`src/rtl/instr_enc_loader.sv`:
```
// Instruction encoder / imem loader: packs decoded fields into 32-bit words and
// streams them to consecutive instruction-memory addresses through a one-entry output register.
module instr_enc_loader #(
  parameter int                ADDR_W    = 10,
  parameter logic [ADDR_W-1:0] BASE_ADDR = '0
) (
  input  logic              clk,
  input  logic              rst_n,
  input  logic              start,
  input  logic              in_valid,
  output logic              in_ready,
  input  logic [6:0]        in_opcode,
  input  logic [4:0]        in_rd,
  input  logic [4:0]        in_rs1,
  input  logic [4:0]        in_rs2,
  input  logic [2:0]        in_funct3,
  input  logic [6:0]        in_funct7,
  input  logic [31:0]       in_imm,
  input  logic              in_last,
  output logic              imem_we,
  input  logic              imem_ready,
  output logic [ADDR_W-1:0] imem_addr,
  output logic [31:0]       imem_wdata,
  output logic              busy,
  output logic              done,
  output logic              err,
  output logic [1:0]        err_code,
  output logic [ADDR_W-1:0] err_addr
);

  typedef enum logic [2:0] {
    S_IDLE,
    S_LOAD,
    S_DRAIN,
    S_DONE,
    S_ERR
  } state_t;

  localparam logic [6:0] OP_R   = 7'b0110011;
  localparam logic [6:0] OP_LW  = 7'b0000011;
  localparam logic [6:0] OP_SW  = 7'b0100011;
  localparam logic [6:0] OP_B   = 7'b1100011;
  localparam logic [6:0] OP_JAL = 7'b1101111;

  localparam logic [ADDR_W-1:0] LAST_ADDR = {{(ADDR_W-2){1'b1}}, 2'b00};
  localparam logic [ADDR_W-1:0] STEP      = ADDR_W'(4);

  localparam logic [1:0] EC_OPCODE   = 2'b01;
  localparam logic [1:0] EC_RANGE    = 2'b10;
  localparam logic [1:0] EC_OVERFLOW = 2'b11;

  state_t            state;
  logic [ADDR_W-1:0] ptr;
  logic              full;
  logic              stale;

  logic              wr_done;
  logic              accept;
  logic              own_pending;
  logic [ADDR_W-1:0] acc_addr;
  logic              overflow;
  logic [31:0]       enc_word;
  logic              bad_op;
  logic              bad_rng;
  logic              rng11;
  logic              rng13;
  logic              rng21;
  logic              align4;

  assign wr_done     = imem_we && imem_ready;
  assign in_ready    = (state == S_LOAD) && (!imem_we || imem_ready);
  assign accept      = in_valid && in_ready;
  assign busy        = (state == S_LOAD) || (state == S_DRAIN);

  // A write left over from a previous session must not move this session's pointer.
  assign own_pending = imem_we && !stale;
  assign acc_addr    = own_pending ? ptr + STEP : ptr;
  assign overflow    = full || (own_pending && (imem_addr == LAST_ADDR));

  assign rng11  = (&in_imm[31:11]) || !(|in_imm[31:11]);
  assign rng13  = (&in_imm[31:13]) || !(|in_imm[31:13]);
  assign rng21  = (&in_imm[31:21]) || !(|in_imm[31:21]);
  assign align4 = (in_imm[1:0] == 2'b00);

  always_comb begin
    enc_word = '0;
    bad_op   = 1'b0;
    bad_rng  = 1'b0;
    case (in_opcode)
      OP_R: begin
        enc_word = {in_funct7, in_rs2, in_rs1, in_funct3, in_rd, in_opcode};
      end
      OP_LW: begin
        enc_word = {in_imm[11:0], in_rs1, in_funct3, in_rd, in_opcode};
        bad_rng  = !rng11;
      end
      OP_SW: begin
        enc_word = {in_imm[11:5], in_rs2, in_rs1, in_funct3, in_imm[4:0], in_opcode};
        bad_rng  = !rng11;
      end
      OP_B: begin
        enc_word = {in_imm[13], in_imm[11:6], in_rs2, in_rs1, in_funct3,
                    in_imm[5:2], in_imm[12], in_opcode};
        bad_rng  = !rng13 || !align4;
      end
      OP_JAL: begin
        enc_word = {in_imm[21], in_imm[11:2], in_imm[12], in_imm[20:13], in_rd, in_opcode};
        bad_rng  = !rng21 || !align4;
      end
      default: begin
        bad_op = 1'b1;
      end
    endcase
  end

  always_ff @(posedge clk or negedge rst_n) begin
    if (!rst_n) begin
      state      <= S_IDLE;
      ptr        <= BASE_ADDR;
      full       <= 1'b0;
      stale      <= 1'b0;
      imem_we    <= 1'b0;
      imem_addr  <= BASE_ADDR;
      imem_wdata <= '0;
      done       <= 1'b0;
      err        <= 1'b0;
      err_code   <= 2'b00;
      err_addr   <= '0;
    end else begin
      if (wr_done) begin
        imem_we <= 1'b0;
        stale   <= 1'b0;
        if (!stale) begin
          ptr <= ptr + STEP;
          if (imem_addr == LAST_ADDR) begin
            full <= 1'b1;
          end
        end
      end

      case (state)
        S_IDLE, S_DONE, S_ERR: begin
          if (start) begin
            ptr      <= BASE_ADDR;
            full     <= 1'b0;
            stale    <= imem_we && !imem_ready;
            done     <= 1'b0;
            err      <= 1'b0;
            err_code <= 2'b00;
            err_addr <= '0;
            state    <= S_LOAD;
          end
        end

        S_LOAD: begin
          if (accept) begin
            // Error priority: opcode, then range, then overflow; any error wins over in_last.
            if (bad_op) begin
              err      <= 1'b1;
              err_code <= EC_OPCODE;
              err_addr <= acc_addr;
              state    <= S_ERR;
            end else if (bad_rng) begin
              err      <= 1'b1;
              err_code <= EC_RANGE;
              err_addr <= acc_addr;
              state    <= S_ERR;
            end else if (overflow) begin
              err      <= 1'b1;
              err_code <= EC_OVERFLOW;
              err_addr <= LAST_ADDR;
              state    <= S_ERR;
            end else begin
              imem_we    <= 1'b1;
              imem_addr  <= acc_addr;
              imem_wdata <= enc_word;
              if (in_last) begin
                state <= S_DRAIN;
              end
            end
          end
        end

        S_DRAIN: begin
          if (!imem_we || wr_done) begin
            done  <= 1'b1;
            state <= S_DONE;
          end
        end

        default: begin
          state <= S_IDLE;
        end
      endcase
    end
  end

endmodule

```
`config.mk`:
```
export PLATFORM = ihp-sg13g2
export DESIGN_NAME = instr_enc_loader
export DESIGN_NICKNAME = d
export VERILOG_FILES = /design/src/rtl/instr_enc_loader.sv
export SDC_FILE = /design/constraint.sdc
export NUM_CORES = 1
export LEC_CHECK = 0
export ABC_AREA = 0
export BUFFER_PORTS_ARGS = -buffer_cell sg13g2_buf_4
export CAP_MARGIN = 20
export CORE_MARGIN = 24
export CORE_UTILIZATION = 50
export DETAILED_ROUTE_END_ITERATION = 12
export PLACE_DENSITY = 0.78
export SYNTH_ARGS = -nofsm -noshare
export SYNTH_HDL_FRONTEND = slang
export SYNTH_SLANG_ARGS = --single-unit
```
`constraint.sdc`:
```
create_clock -name clk -period 1.7 [get_ports clk]
set_input_delay 0.17 -clock clk [delete_from_list [all_inputs] [get_ports clk]]
set_output_delay 0.17 -clock clk [all_outputs]
set_load 0.01 [all_outputs]
```
`ihp-sg13g2_excerpts/config.mk`:
```
# Excerpt of ihp-sg13g2/config.mk
# The design's config.mk overrides what is set with ?=.
export DONT_USE_CELLS += \
sg13g2_lgcp_1 \
sg13g2_sighold \
sg13g2_slgcp_1 \
sg13g2_dfrbp_2
export IO_PLACER_V ?= Metal2
export IO_PLACER_H ?= Metal3
export MIN_ROUTING_LAYER    ?= Metal2
export MAX_ROUTING_LAYER    ?= Metal5
```
`ihp-sg13g2_excerpts/tech.lef`:
```
# Excerpt of ihp-sg13g2/lef/sg13g2_tech.lef
LAYER Metal2
  TYPE ROUTING ;
  DIRECTION VERTICAL ;
  PITCH 0.48 ;
  WIDTH 0.20 ;
END Metal2
LAYER Metal3
  TYPE ROUTING ;
  DIRECTION HORIZONTAL ;
  PITCH 0.42 ;
  WIDTH 0.20 ;
END Metal3
LAYER Metal4
  TYPE ROUTING ;
  DIRECTION VERTICAL ;
  PITCH 0.48 ;
  WIDTH 0.20 ;
END Metal4
LAYER Metal5
  TYPE ROUTING ;
  DIRECTION HORIZONTAL ;
  PITCH 0.42 ;
  WIDTH 0.20 ;
END Metal5
# Excerpt of ihp-sg13g2/lef/sg13g2_stdcell.lef
SITE CoreSite
  CLASS CORE ;
  SIZE 0.48 BY 3.78 ;
END CoreSite
```
`ihp-sg13g2_excerpts/setRC.tcl`:
```
# Excerpt of ihp-sg13g2/setRC.tcl
# Resistance in kohm and capacitance in pF, per um of wire. Final timing uses extracted values instead.
set_layer_rc -layer Metal2 -resistance 2.53519E-03 -capacitance 1.69121E-04
set_layer_rc -layer Metal3 -resistance 1.54329E-03 -capacitance 1.82832E-04
set_layer_rc -layer Metal4 -resistance 6.31424E-04 -capacitance 1.66454E-04
set_layer_rc -layer Metal5 -resistance 6.84051E-04 -capacitance 8.57431E-05
set_wire_rc -signal -resistance 2.07259E-03 -capacitance 1.73072E-04
set_wire_rc -clock -resistance 2.48603E-03 -capacitance 1.44812E-04
```
`ihp-sg13g2_excerpts/cells.lib`:
```
/* Parts of the Liberty data used for synthesis and timing (excerpt, values as in the source).
   Cells: for some kinds of gate, the type with the most total area after synthesis of run 1. It
   also covers part of the worst setup path after synthesis of run 1. Delay tables are given for
   some arcs of that path, cut to the rows and columns near its slews and loads. Where several
   tables fit an arc's edges, the slowest sets its delay; tables that set no delay on this path are
   left out. Further tables are examples, with their first few index points only. Other cells,
   attributes and tables are omitted. */
/* ihp-sg13g2/lib/sg13g2_stdcell_typ_1p20V_25C.lib */
library (sg13g2_stdcell_typ_1p20V_25C) {
  delay_model : table_lookup;
  capacitive_load_unit (1,pf);
  leakage_power_unit : "1pW";
  time_unit : "1ns";
  voltage_unit : "1V";
  input_threshold_pct_fall : 50;
  input_threshold_pct_rise : 50;
  nom_temperature : 25;
  nom_voltage : 1.2;
  output_threshold_pct_fall : 50;
  output_threshold_pct_rise : 50;
  slew_lower_threshold_pct_fall : 20;
  slew_lower_threshold_pct_rise : 20;
  slew_upper_threshold_pct_fall : 80;
  slew_upper_threshold_pct_rise : 80;
  operating_conditions (sg13g2_stdcell_typ_1p20V_25C) {
    process : 1;
    temperature : 25;
    voltage : 1.2;
  }
  lu_table_template (TIMING_DELAY_7x7ds1) {
    variable_1 : input_net_transition;
    variable_2 : total_output_net_capacitance;
  }
  power_lut_template (passive_POWER_7x1ds1) {
    variable_1 : input_transition_time;
  }
  cell (sg13g2_a221oi_1) {
    area : 14.5152;
    pin (Y) {
      direction : "output";
      function : "!((A1*A2)+(B1*B2)+C1)";
      timing () {
        related_pin : "C1";
        timing_sense : negative_unate;
        timing_type : combinational;
        when : "(!A1 * !A2 * B1 * !B2)";
        cell_rise (TIMING_DELAY_7x7ds1) {
          index_1 ("0.0186, 0.0966");
          index_2 ("0.001, 0.0234");
          values ( \
            "0.0608354, 0.227885", \
            "0.0892334, 0.26018" \
          );
        }
      }
    }
    pin (A1) {
      direction : "input";
      capacitance : 0.00296655;
    }
    pin (A2) {
      direction : "input";
      capacitance : 0.00300247;
    }
    pin (B1) {
      direction : "input";
      capacitance : 0.00292453;
    }
    pin (B2) {
      direction : "input";
      capacitance : 0.00302059;
    }
    pin (C1) {
      direction : "input";
      capacitance : 0.0028559;
    }
  }
  cell (sg13g2_a22oi_1) {
    area : 10.8486;
    cell_leakage_power : 138.865;
    pin (Y) {
      direction : "output";
      function : "!((A1*A2)+(B1*B2))";
    }
    pin (A1) {
      direction : "input";
      capacitance : 0.00310361;
    }
    pin (A2) {
      direction : "input";
      capacitance : 0.00309569;
    }
    pin (B1) {
      direction : "input";
      capacitance : 0.00303787;
    }
    pin (B2) {
      direction : "input";
      capacitance : 0.00301539;
    }
  }
  cell (sg13g2_buf_2) {
    area : 9.072;
    pin (X) {
      direction : "output";
      function : "A";
      timing () {
        related_pin : "A";
        timing_sense : positive_unate;
        timing_type : combinational;
        cell_fall (TIMING_DELAY_7x7ds1) {
          index_1 ("0.0186, 0.0966");
          index_2 ("0.001, 0.0468");
          values ( \
            "0.0610477, 0.122568", \
            "0.0973287, 0.160149" \
          );
        }
      }
    }
    pin (A) {
      direction : "input";
      capacitance : 0.00261926;
    }
  }
  cell (sg13g2_dfrbpq_1) {
    area : 48.9888;
    cell_leakage_power : 510.516;
    pin (Q) {
      direction : "output";
      function : "IQ";
    }
    pin (CLK) {
      direction : "input";
      capacitance : 0.00276968;
      internal_power () {
        rise_power (passive_POWER_7x1ds1) {
          index_1 ("0.0186, 0.0966, 0.174");
          values ( \
            "0.0110468, 0.0106605, 0.0106869" \
          );
        }
      }
    }
    pin (D) {
      direction : "input";
      capacitance : 0.00141962;
    }
    pin (RESET_B) {
      direction : "input";
      capacitance : 0.00508666;
    }
    ff (IQ,IQN) {
      clear : "RESET_B'";
      clocked_on : "CLK";
      next_state : "D";
    }
  }
  cell (sg13g2_mux2_1) {
    area : 18.144;
    cell_leakage_power : 246.339;
    pin (X) {
      direction : "output";
      function : "(!S*A0)+(S*A1)";
      timing () {
        related_pin : "S";
        timing_sense : negative_unate;
        timing_type : combinational;
        when : "(A0 * !A1)";
        cell_fall (TIMING_DELAY_7x7ds1) {
          index_1 ("0.0186, 0.0966, 0.174");
          index_2 ("0.001, 0.0234");
          values ( \
            "0.138607, 0.204684", \
            "0.171992, 0.237997", \
            "0.193266, 0.259153" \
          );
        }
      }
    }
    pin (A0) {
      direction : "input";
      capacitance : 0.00278055;
    }
    pin (A1) {
      direction : "input";
      capacitance : 0.00288461;
    }
    pin (S) {
      direction : "input";
      capacitance : 0.00505031;
    }
  }
  cell (sg13g2_nand4_1) {
    area : 10.8864;
    pin (Y) {
      direction : "output";
      function : "!(A*B*C*D)";
      timing () {
        related_pin : "D";
        timing_sense : negative_unate;
        timing_type : combinational;
        cell_rise (TIMING_DELAY_7x7ds1) {
          index_1 ("0.0186, 0.0966");
          index_2 ("0.001, 0.0234");
          values ( \
            "0.0341768, 0.100116", \
            "0.0675785, 0.143957" \
          );
        }
      }
    }
    pin (A) {
      direction : "input";
      capacitance : 0.00287103;
    }
    pin (B) {
      direction : "input";
      capacitance : 0.00301034;
    }
    pin (C) {
      direction : "input";
      capacitance : 0.00302907;
    }
    pin (D) {
      direction : "input";
      capacitance : 0.00299934;
    }
  }
  cell (sg13g2_o21ai_1) {
    area : 9.072;
    cell_leakage_power : 126.64;
    pin (Y) {
      direction : "output";
      function : "!((A1+A2)*B1)";
    }
    pin (A1) {
      direction : "input";
      capacitance : 0.00337155;
    }
    pin (A2) {
      direction : "input";
      capacitance : 0.0033406;
    }
    pin (B1) {
      direction : "input";
      capacitance : 0.00320963;
    }
  }
  cell (sg13g2_or2_1) {
    area : 9.072;
    pin (X) {
      direction : "output";
      function : "(A+B)";
      timing () {
        related_pin : "A";
        timing_sense : positive_unate;
        timing_type : combinational;
        cell_fall (TIMING_DELAY_7x7ds1) {
          index_1 ("0.0186, 0.0966");
          index_2 ("0.001, 0.0234");
          values ( \
            "0.0927283, 0.157376", \
            "0.122088, 0.187558" \
          );
        }
      }
    }
    pin (A) {
      direction : "input";
      capacitance : 0.00246875;
    }
    pin (B) {
      direction : "input";
      capacitance : 0.00229712;
    }
  }
}
```
# --- Cells and area after synthesis of run 1, for the excerpt's cell types ---
synth_cell_usage:
  columns: ["cell", "count", "area_um2"]
  rows:
  - ["dfrbpq_1", 65, 3184.3]
  - ["mux2_1", 37, 671.3]
  - ["o21ai_1", 32, 290.3]
  - ["a22oi_1", 22, 238.7]
  - ["a221oi_1", 10, 145.2]
  - ["nand4_1", 10, 108.9]
  - ["or2_1", 6, 54.4]
  - ["buf_2", 4, 36.3]
  - ["other types (26)", 219, 2126.5]
  - ["total", 405, 6855.8]

# --- Worst setup path after synthesis of run 1, arc by arc ---
# No wires, ideal clock.
synth_path_start:
  path_kind: "input -> register"
  input_arrival_ns: 0.1700
synth_arcs:
  columns: ["cell", "arc", "edge_in_out", "input_transition_ns", "fanout", "load_pF", "cell_delay_ns"]
  rows:
  - ["or2_1", "A->X", "fall->fall", 0.0000, 1, 0.0026, 0.0903]
  - ["buf_2", "A->X", "fall->fall", 0.0265, 5, 0.0121, 0.0797]
  - ["or4_1", "D->X", "fall->fall", 0.0321, 1, 0.0036, 0.1550]
  - ["buf_4", "A->X", "fall->fall", 0.0439, 9, 0.0268, 0.0926]
  - ["a221oi_1", "C1->Y", "fall->rise", 0.0359, 1, 0.0027, 0.0796]
  - ["buf_2", "A->X", "rise->rise", 0.1039, 5, 0.0144, 0.1166]
  - ["or3_1", "C->X", "rise->rise", 0.0440, 1, 0.0058, 0.0824]
  - ["a21oi_2", "B1->Y", "rise->fall", 0.0367, 6, 0.0181, 0.0469]
  - ["nand4_1", "D->Y", "fall->rise", 0.0790, 1, 0.0039, 0.0695]
  - ["buf_4", "A->X", "rise->rise", 0.0512, 3, 0.0250, 0.1081]
  - ["buf_16", "A->X", "rise->rise", 0.0431, 10, 0.0632, 0.0802]
  - ["buf_16", "A->X", "rise->rise", 0.0306, 10, 0.0470, 0.0709]
  - ["mux2_1", "S->X", "rise->fall", 0.0261, 1, 0.0014, 0.1431]
synth_capture:
  arrival_ns: 1.3848
  t_required_ns: 1.5781
  setup_slack_ns: 0.1933

==> impl_metrics.sql, run 1 <==
INSERT INTO impl_metrics (metric_group, metric, value, unit) VALUES
('status', 'run_status', 'finished, violations left', ''),
('status', 'violations', 'max-fanout violations', ''),
('drt', 'postRouteAntennaNets', '0', ''),
('cells_and_area', 'final.fill_count', '618', ''),
('power', 'combinationalPowerShare', '14.7', '%'),
('sta', 'finalClockSkew', '0.00366', 'ns'),
('critical_path', 'setup.worst_path.start_class', 'flip-flop', ''),
('cells_and_area', 'n_antenna_cell', '0', ''),
('critical_path', 'setup.worst_path.class', 'reg -> reg', ''),
('power', 'p_seq_share', '55.9', '%'),
('clock_tree', 'ctsHoldBuffers', '0', ''),
('global_route', 'grt_first_pass_wirelength', '24000', 'um'),
('floorplan', 'io_pins', '129', ''),
('power', 'cellPowerDensity', '442', 'mW/mm^2'),
('global_route', 'track_usage', '8.03', '%'),
('sta', 'fanout_violations', '1', ''),
('logic_synthesis', 'synth.top_cells.by_count', 'sg13g2_dfrbpq_1 (65), sg13g2_mux2_1 (37), sg13g2_inv_1 (32), sg13g2_o21ai_1 (32), sg13g2_nor2_1 (29)', ''),
('clock_tree', 'tritoncts.num_buffers', '17', ''),
('critical_path', 'worst_path_largest_cell_delay', '0.22', 'ns'),
('sta', 'finalSetupViolCount', '0', ''),
('cells_and_area', 'fin_nets', '628', ''),
('sta', 'final_hold_violations', '0', ''),
('global_route', 'largest_net_degree_at_the_start_of_global_routing', '17', ''),
('critical_path', 'worstPathCellList', 'nand4_1 > nor3_1 > or2_1 > or3_1 > a21oi_2 > nand4_1 > buf_4 > buf_1 > mux2_1', ''),
('placement', 'globalplace.congestion', '0.589', ''),
('logic_synthesis', 'synthDominantCellAreaShare', '46.4', '%'),
('drt', 'post_dr_vias_cell', '5.97', ''),
('clock_tree', 'cts.htree.levels', '4', ''),
('drt', 'dr.first_iter.drc_count', '226', ''),
('sta', 'max-slew-margin-rel', '83.5', '%'),
('floorplan', 'placementRows', '30', ''),
('drt', 'detail_route.wl_per_cell', '28.2', 'um'),
('sta', 'rsz0062_at_grt', 'false', ''),
('clock_tree', 'worstSkewPairLatency', '0.33', 'ns'),
('power', 'switching_power_total', '0.000790', 'W'),
('critical_path', 'worst-path-max-fanout', '8', ''),
('cells_and_area', 'final_layout_size_suffix_gt1_share', '27.8', '%'),
('drt', 'num_vias', '3408', ''),
('sta', 'slew_violations', '0', ''),
('global_route', 'grt_remaining_overflow', '0', ''),
('logic_synthesis', 'ffs_latches_synth', '65', ''),
('sta', 'final.period_utilization', '91.2', '%'),
('power', 'cellInternalPower', '0.00324', 'W'),
('placement', 'detailed_place_hpwl', '13500', 'um'),
('run', 'maxCapViolations', '0', ''),
('floorplan', 'core_area', '0.0132', 'mm^2'),
('logic_synthesis', 'synth_top_flop_cell', 'sg13g2_dfrbpq_1', ''),
('power', 'share_clk_of_total_power', '29.4', '%'),
('logic_synthesis', 'synth_area_leader_cell', 'sg13g2_dfrbpq_1', ''),
('global_route', 'number_of_antenna_violations_at_the_first_check_in_global_routing', '0', ''),
('logic_synthesis', 'post_synth_design_cell_area', '0.00686', 'mm^2'),
('clock_tree', 'setup_buffers_after_cts', '0', ''),
('cells_and_area', 'multi_input_area', '0.00309', 'mm^2'),
('cells_and_area', 'synth_to_final_area_change', '33.1', '%'),
('critical_path', 'worst_path_most_repeated_cell', 'sg13g2_nand4_1', ''),
('floorplan', 'initial_core_util', '51.8', '%'),
('logic_synthesis', 'instance_count_of_the_mapped_netlist', '405', ''),
('drt', 'totalWireLength', '16100', 'um'),
('logic_synthesis', 'yosys.cell_types.count', '34', ''),
('sta', 'setup-tns-final', '0', 'ns'),
('sta', 'timing_worst_slew_pin_value', '0.414', 'ns'),
('clock_tree', 'clockBufferDepth', '2', ''),
('logic_synthesis', 'ys.warnings.count', '1', ''),
('clock_tree', 'cts_tree', 'done', ''),
('drt', 'drc', '0', ''),
('power', 'power.leakage', '331', 'nW'),
('floorplan', 'vert_die_dim', '165', 'um'),
('floorplan', 'die_span_in_x', '165', 'um'),
('clock_tree', 'cts_root_buf', 'sg13g2_buf_4', ''),
('logic_synthesis', 'synth_area_per_cell', '16.9', 'um^2'),
('placement', 'portBuffers', '126', '');
## placed cells by master, fill, tap and decap left out, types with 3 or more instances in the layout
master / n
sg13g2_a221oi_1: 10
sg13g2_xor2_1: 9
sg13g2_inv_1: 47
sg13g2_nand3b_1: 3
sg13g2_buf_2: 3
sg13g2_dfrbpq_1: 65
sg13g2_nand2b_1: 10
sg13g2_mux2_1: 37
sg13g2_buf_1: 35
sg13g2_nand3_1: 6
sg13g2_nor4_1: 5
sg13g2_and3_1: 3
sg13g2_nor4_2: 3
sg13g2_buf_8: 17
sg13g2_xnor2_1: 15
sg13g2_and2_1: 6
sg13g2_a21o_1: 12
sg13g2_or2_1: 6
sg13g2_a22oi_1: 22
sg13g2_nand4_1: 10
sg13g2_nand2_1: 26
sg13g2_nor2_1: 29
sg13g2_a21oi_1: 5
sg13g2_o21ai_1: 32
sg13g2_buf_4: 131
sg13g2_nor3_1: 11
sg13g2_nor2b_1: 3
## final cells by class
cell class,count,share of cell area [%]
Clock buffer,17,4.30
Clock inverter,15,0.895
Inverter,32,1.91
Multi-Input combinational cell,271,33.8
Sequential cell,65,34.9
Tie cell,2,0.159
Timing Repair Buffer,169,24.0
## critical path: cells and delay by family (launching register included)
kind / cells / cell delay (ns)
simple gates: 5 / 0.61
buf+inv: 2 / 0.35
mux: 1 / 0.22
flops: 1 / 0.21
compound gates: 1 / 0.03
## layer usage
metal	wire length (um)	global-route usage (%)	share of wire, %	up-vias
Metal1	-	-	-	1770
Metal2	8170	19.7	51	1562
Metal3	7540	13.1	47	76
Metal4	367	0	2.3	0
Metal5	0	0	0	-
## final timing paths
check | start | endpoint | slack (ns) | cells past startpoint
min in group clk | in_last | state[1] | 0.03 | 3
worst min-delay path | rst_n | imem_wdata[15] | 0.03 | 1
worst max-delay path | imem_addr[7] | imem_addr[7] | 0.15 | 9
worst max register to register | imem_addr[7] | imem_addr[7] | 0.15 | 9
max in group asynchronous | rst_n | err_addr[5] | 1.12 | 4
worst min register to register | err_addr[1] | err_addr[1] | 0.29 | 1
## flip-flops by register name, indices dropped and copies added, names as in the netlist
register and flops:
imem_wdata 30, err_addr 9, imem_addr 8, ptr 8, state 3, err_code 2, done 1, err 1
full 1, imem_we 1, stale 1
## power by group through the flow
stage | combinational, W | clock (W) | sequential (W)
floorplan | 0.000284 | 0 | 0.00226
global placement | 0.000583 | 0 | 0.00227
detailed placement | 0.000598 | 0 | 0.00227
CTS | 0.000602 | 0.00120 | 0.00225
global route | 0.000656 | 0.00128 | 0.00226
finish | 0.000594 | 0.00118 | 0.00225
## stage by stage
stage	instance area, um^2	setup WS, ns	power, W	utilization, %	cells
after global placement	8650	0.0597	0.00286	65.4	539
final	9120	0.149	0.00403	69.0	571
after CTS	9120	0.128	0.00406	69.0	571
after floorplan	6860	0.193	0.00254	-	406
after detailed placement	8650	0.00692	0.00287	65.4	539
after global routing	9120	0.0360	0.00419	69.0	571
## cell families after synthesis
family,after synthesis,share of synthesized area (%)
AND/OR/NAND/NOR,127,17.0
other,1,0.106
buffers and inverters,68,8.44
flip-flops,65,46.4
AO/OA/AOI/OAI,83,13.1
XOR/XNOR,24,5.08
multiplexers,37,9.79
Power figures use the tool's default switching activity.
==> inputs of run 2 (changes only) <==
Settings changed: SETUP_SLACK_MARGIN set to 0.05.
Clock period 1.7 ns to 1.48 ns, I/O delays scaled along.
==> impl_metrics.sql, run 2 (synthesis results as in run 1) <==
INSERT INTO impl_metrics (metric_group, metric, value, unit) VALUES
('drt', 'drt-pass1-iter-count', '5', ''),
('drt', 'dr.first_iter.drc_count', '230', ''),
('sta', 'slew_violations', '0', ''),
('clock_tree', 'cts_tree', 'done', ''),
('drt', 'num_vias', '3567', ''),
('floorplan', 'die_span_in_x', '165', 'um'),
('sta', 'finalClockSkew', '0.00446', 'ns'),
('floorplan', 'initial_core_util', '51.8', '%'),
('sta', 'fanout_violations', '1', ''),
('cells_and_area', 'n_antenna_cell', '0', ''),
('cells_and_area', 'sequential_cell_area', '0.00319', 'mm^2'),
('global_route', 'grt_first_pass_wirelength', '25300', 'um'),
('drt', 'detail_route.wl_per_cell', '27.6', 'um'),
('cells_and_area', 'most_frequent_standard_cell_in_the_layout_excluding_fill_and_tap_cells', 'sg13g2_buf_4', ''),
('power', 'ir_drop', '8.77', 'mV'),
('clock_tree', 'cts.htree.levels', '4', ''),
('sta', 'rsz0062_at_grt', 'true', ''),
('sta', 'max-slew-margin-rel', '88.7', '%'),
('cells_and_area', 'final.fill_count', '611', ''),
('cells_and_area', 'reg.largest.list', 'imem_wdata x30, err_addr x9', ''),
('power', 'cellInternalPower', '0.00375', 'W'),
('global_route', 'grt_remaining_overflow', '0', ''),
('critical_path', 'crit-reg2reg-launch', 'imem_addr[2]', ''),
('clock_tree', 'worstSkewPairLatency', '0.33', 'ns'),
('critical_path', 'setup.worst_path.start_class', 'flip-flop', ''),
('floorplan', 'core_area', '0.0132', 'mm^2'),
('sta', 'min_period', '1.39', 'ns'),
('drt', 'postRouteAntennaNets', '0', ''),
('sta', 'finalSetupViolCount', '0', ''),
('hold_path', 'hold_class', 'in -> reg', ''),
('placement', 'detailed_place_hpwl', '13800', 'um'),
('cells_and_area', 'largest-register', 'imem_wdata', ''),
('cells_and_area', 'synth_to_final_area_change', '38.7', '%'),
('critical_path', 'setup.worst_path.class', 'reg -> reg', ''),
('clock_tree', 'clk_pin_slew_worst_paths', '0.03', 'ns'),
('placement', 'globalplace.congestion', '0.584', ''),
('drt', 'metal3WireLength', '7710', 'um'),
('floorplan', 'vert_die_dim', '165', 'um'),
('critical_path', 'worst-path-max-fanout', '5', ''),
('cells_and_area', 'post_layout_nonfiller_instances', '606', ''),
('cells_and_area', 'fin_nets', '663', ''),
('sta', 'timing_worst_slew_pin_value', '0.284', 'ns'),
('floorplan', 'placementRows', '30', ''),
('drt', 'totalWireLength', '16700', 'um'),
('global_route', 'number_of_global_route_vias_before_repair', '3702', ''),
('clock_tree', 'clockBufferDepth', '2', ''),
('cells_and_area', 'multi_input_area', '0.00311', 'mm^2'),
('power', 'share_clk_of_total_power', '29.2', '%'),
('drt', 'drc', '0', ''),
('power', 'switching_power_total', '0.000938', 'W'),
('clock_tree', 'tritoncts.num_buffers', '17', ''),
('sta', 'final.period_utilization', '94.2', '%'),
('power', 'combinationalPowerShare', '15.6', '%'),
('run', 'maxCapViolations', '0', ''),
('clock_tree', 'cts_root_buf', 'sg13g2_buf_4', ''),
('global_route', 'largest_net_degree_at_the_start_of_global_routing', '17', ''),
('critical_path', 'worst_path_arrival', '1.61', 'ns'),
('status', 'violations', 'max-fanout violations', ''),
('critical_path', 'crit_path_start', 'imem_addr[2]', ''),
('sta', 'final_hold_violations', '0', ''),
('power', 'cellPowerDensity', '493', 'mW/mm^2'),
('critical_path', 'worst-endpoint-required', '1.70', 'ns'),
('sta', 'max_clock_freq', '717', 'MHz'),
('drt', 'post_dr_vias_cell', '5.89', ''),
('critical_path', 'critical_path.endpoint_type', 'flip-flop', ''),
('status', 'run_status', 'finished, violations left', ''),
('placement', 'dp.cells', '565', ''),
('cells_and_area', 'most_frequent_cells_in_the_layout', 'sg13g2_buf_4 (130), sg13g2_buf_1 (62), sg13g2_dfrbpq_1 (60)', ''),
('floorplan', 'design.die.area', '0.0273', 'mm^2'),
('floorplan', 'io_pins', '129', ''),
('cells_and_area', 'number_of_flip_flops_in_the_largest_register', '30', ''),
('floorplan', 'nWellTaps', '0', ''),
('placement', 'portBuffers', '126', ''),
('placement', 'place_area', '0.00887', 'mm^2'),
('drt', 'wirelength_metal2', '8480', 'um'),
('global_route', 'track_usage', '8.41', '%'),
('power', 'switching_share', '20.0', '%'),
('power', 'power.leakage', '309', 'nW'),
('cells_and_area', 'post-route-cell-area', '0.00951', 'mm^2'),
('power', 'p_seq_share', '55.2', '%'),
('clock_tree', 'cts_sink_cnt', '65', ''),
('drt', 'route.metal4.wl', '524', 'um'),
('global_route', 'number_of_antenna_violations_at_the_first_check_in_global_routing', '0', ''),
('hold_path', 'min_delay_src', 'in_last', ''),
('cells_and_area', 'final_layout_size_suffix_gt1_share', '28.5', '%');
==> run 2: worst paths after layout <==
path                                  end  slack [ns]  depth (start not counted)
max                           err_addr[9]        0.09                          9
min                              state[1]        0.02                          3
max reg2reg                   err_addr[9]        0.09                          9
min reg2reg                   err_addr[1]        0.30                          1
max in group asynchronous     err_code[1]        0.63                          4
min in group asynchronous  imem_wdata[16]        0.40                          2
==> run 2: final cells by class <==
cell class	count	area share, %
flip-flops and latches	65	33.6
multi-input cells	271	32.7
repair buffers	204	26.8
clock buffers	17	4.12
inverters	32	1.83
clock inverters	15	0.858
tie cells	2	0.153
==> run 2: power by group through the flow <==
stage                     logic (W)  clock network [W]  registers, W
after floorplan            0.000326                  0       0.00260
after global placement     0.000691                  0       0.00261
after detailed placement   0.000708                  0       0.00261
after CTS                  0.000714            0.00139       0.00259
after global routing       0.000803            0.00147       0.00260
final                      0.000734            0.00137       0.00259
==> run 2: timing repair <==
action                     4_1_cts  5_1_grt
hold buffers                     1        1
pin swaps                        2       15
setup buffers                    2        5
gates resized for setup          1       14
setup endpoints to repair        9       44
hold endpoints to repair         1        1
==> run 2: critical path: stages (launching register included) <==
cell and delay, ns:
sg13g2_dfrbpq_2 0.19, sg13g2_nand4_1 0.19, sg13g2_nor3_2 0.14, sg13g2_or2_1 0.12
sg13g2_buf_2 0.09, sg13g2_nor4_2 0.03, sg13g2_o21ai_1 0.05, sg13g2_nand3b_1 0.20
sg13g2_buf_2 0.15, sg13g2_a21o_1 0.11
==> run 2: layer usage <==
metal	up-vias	track usage (%)	part of all wire, %
Metal5	-	0	0.0060
Metal4	2	0.135	3.1
Metal3	100	13.7	46
Metal2	1628	20.5	51
Metal1	1837	-	-
==> run 2: stage by stage <==
stage / util (%) / hold WS [ns] / setup TNS (ns) / total power, W / worst slack, ns
2_1_floorplan: - / 0.227 / 0 / 0.00292 / 0.0120
3_3_place_gp: 67.1 / 0.285 / -1.80 / 0.00330 / -0.0720
3_5_place_dp: 67.1 / 0.290 / -4.89 / 0.00332 / -0.146
4_1_cts: 70.9 / 0.0120 / 0 / 0.00469 / 0.0647
5_1_grt: 71.9 / 0.00631 / 0 / 0.00488 / 0.00852
6_report: 71.9 / 0.0221 / 0 / 0.00469 / 0.0862
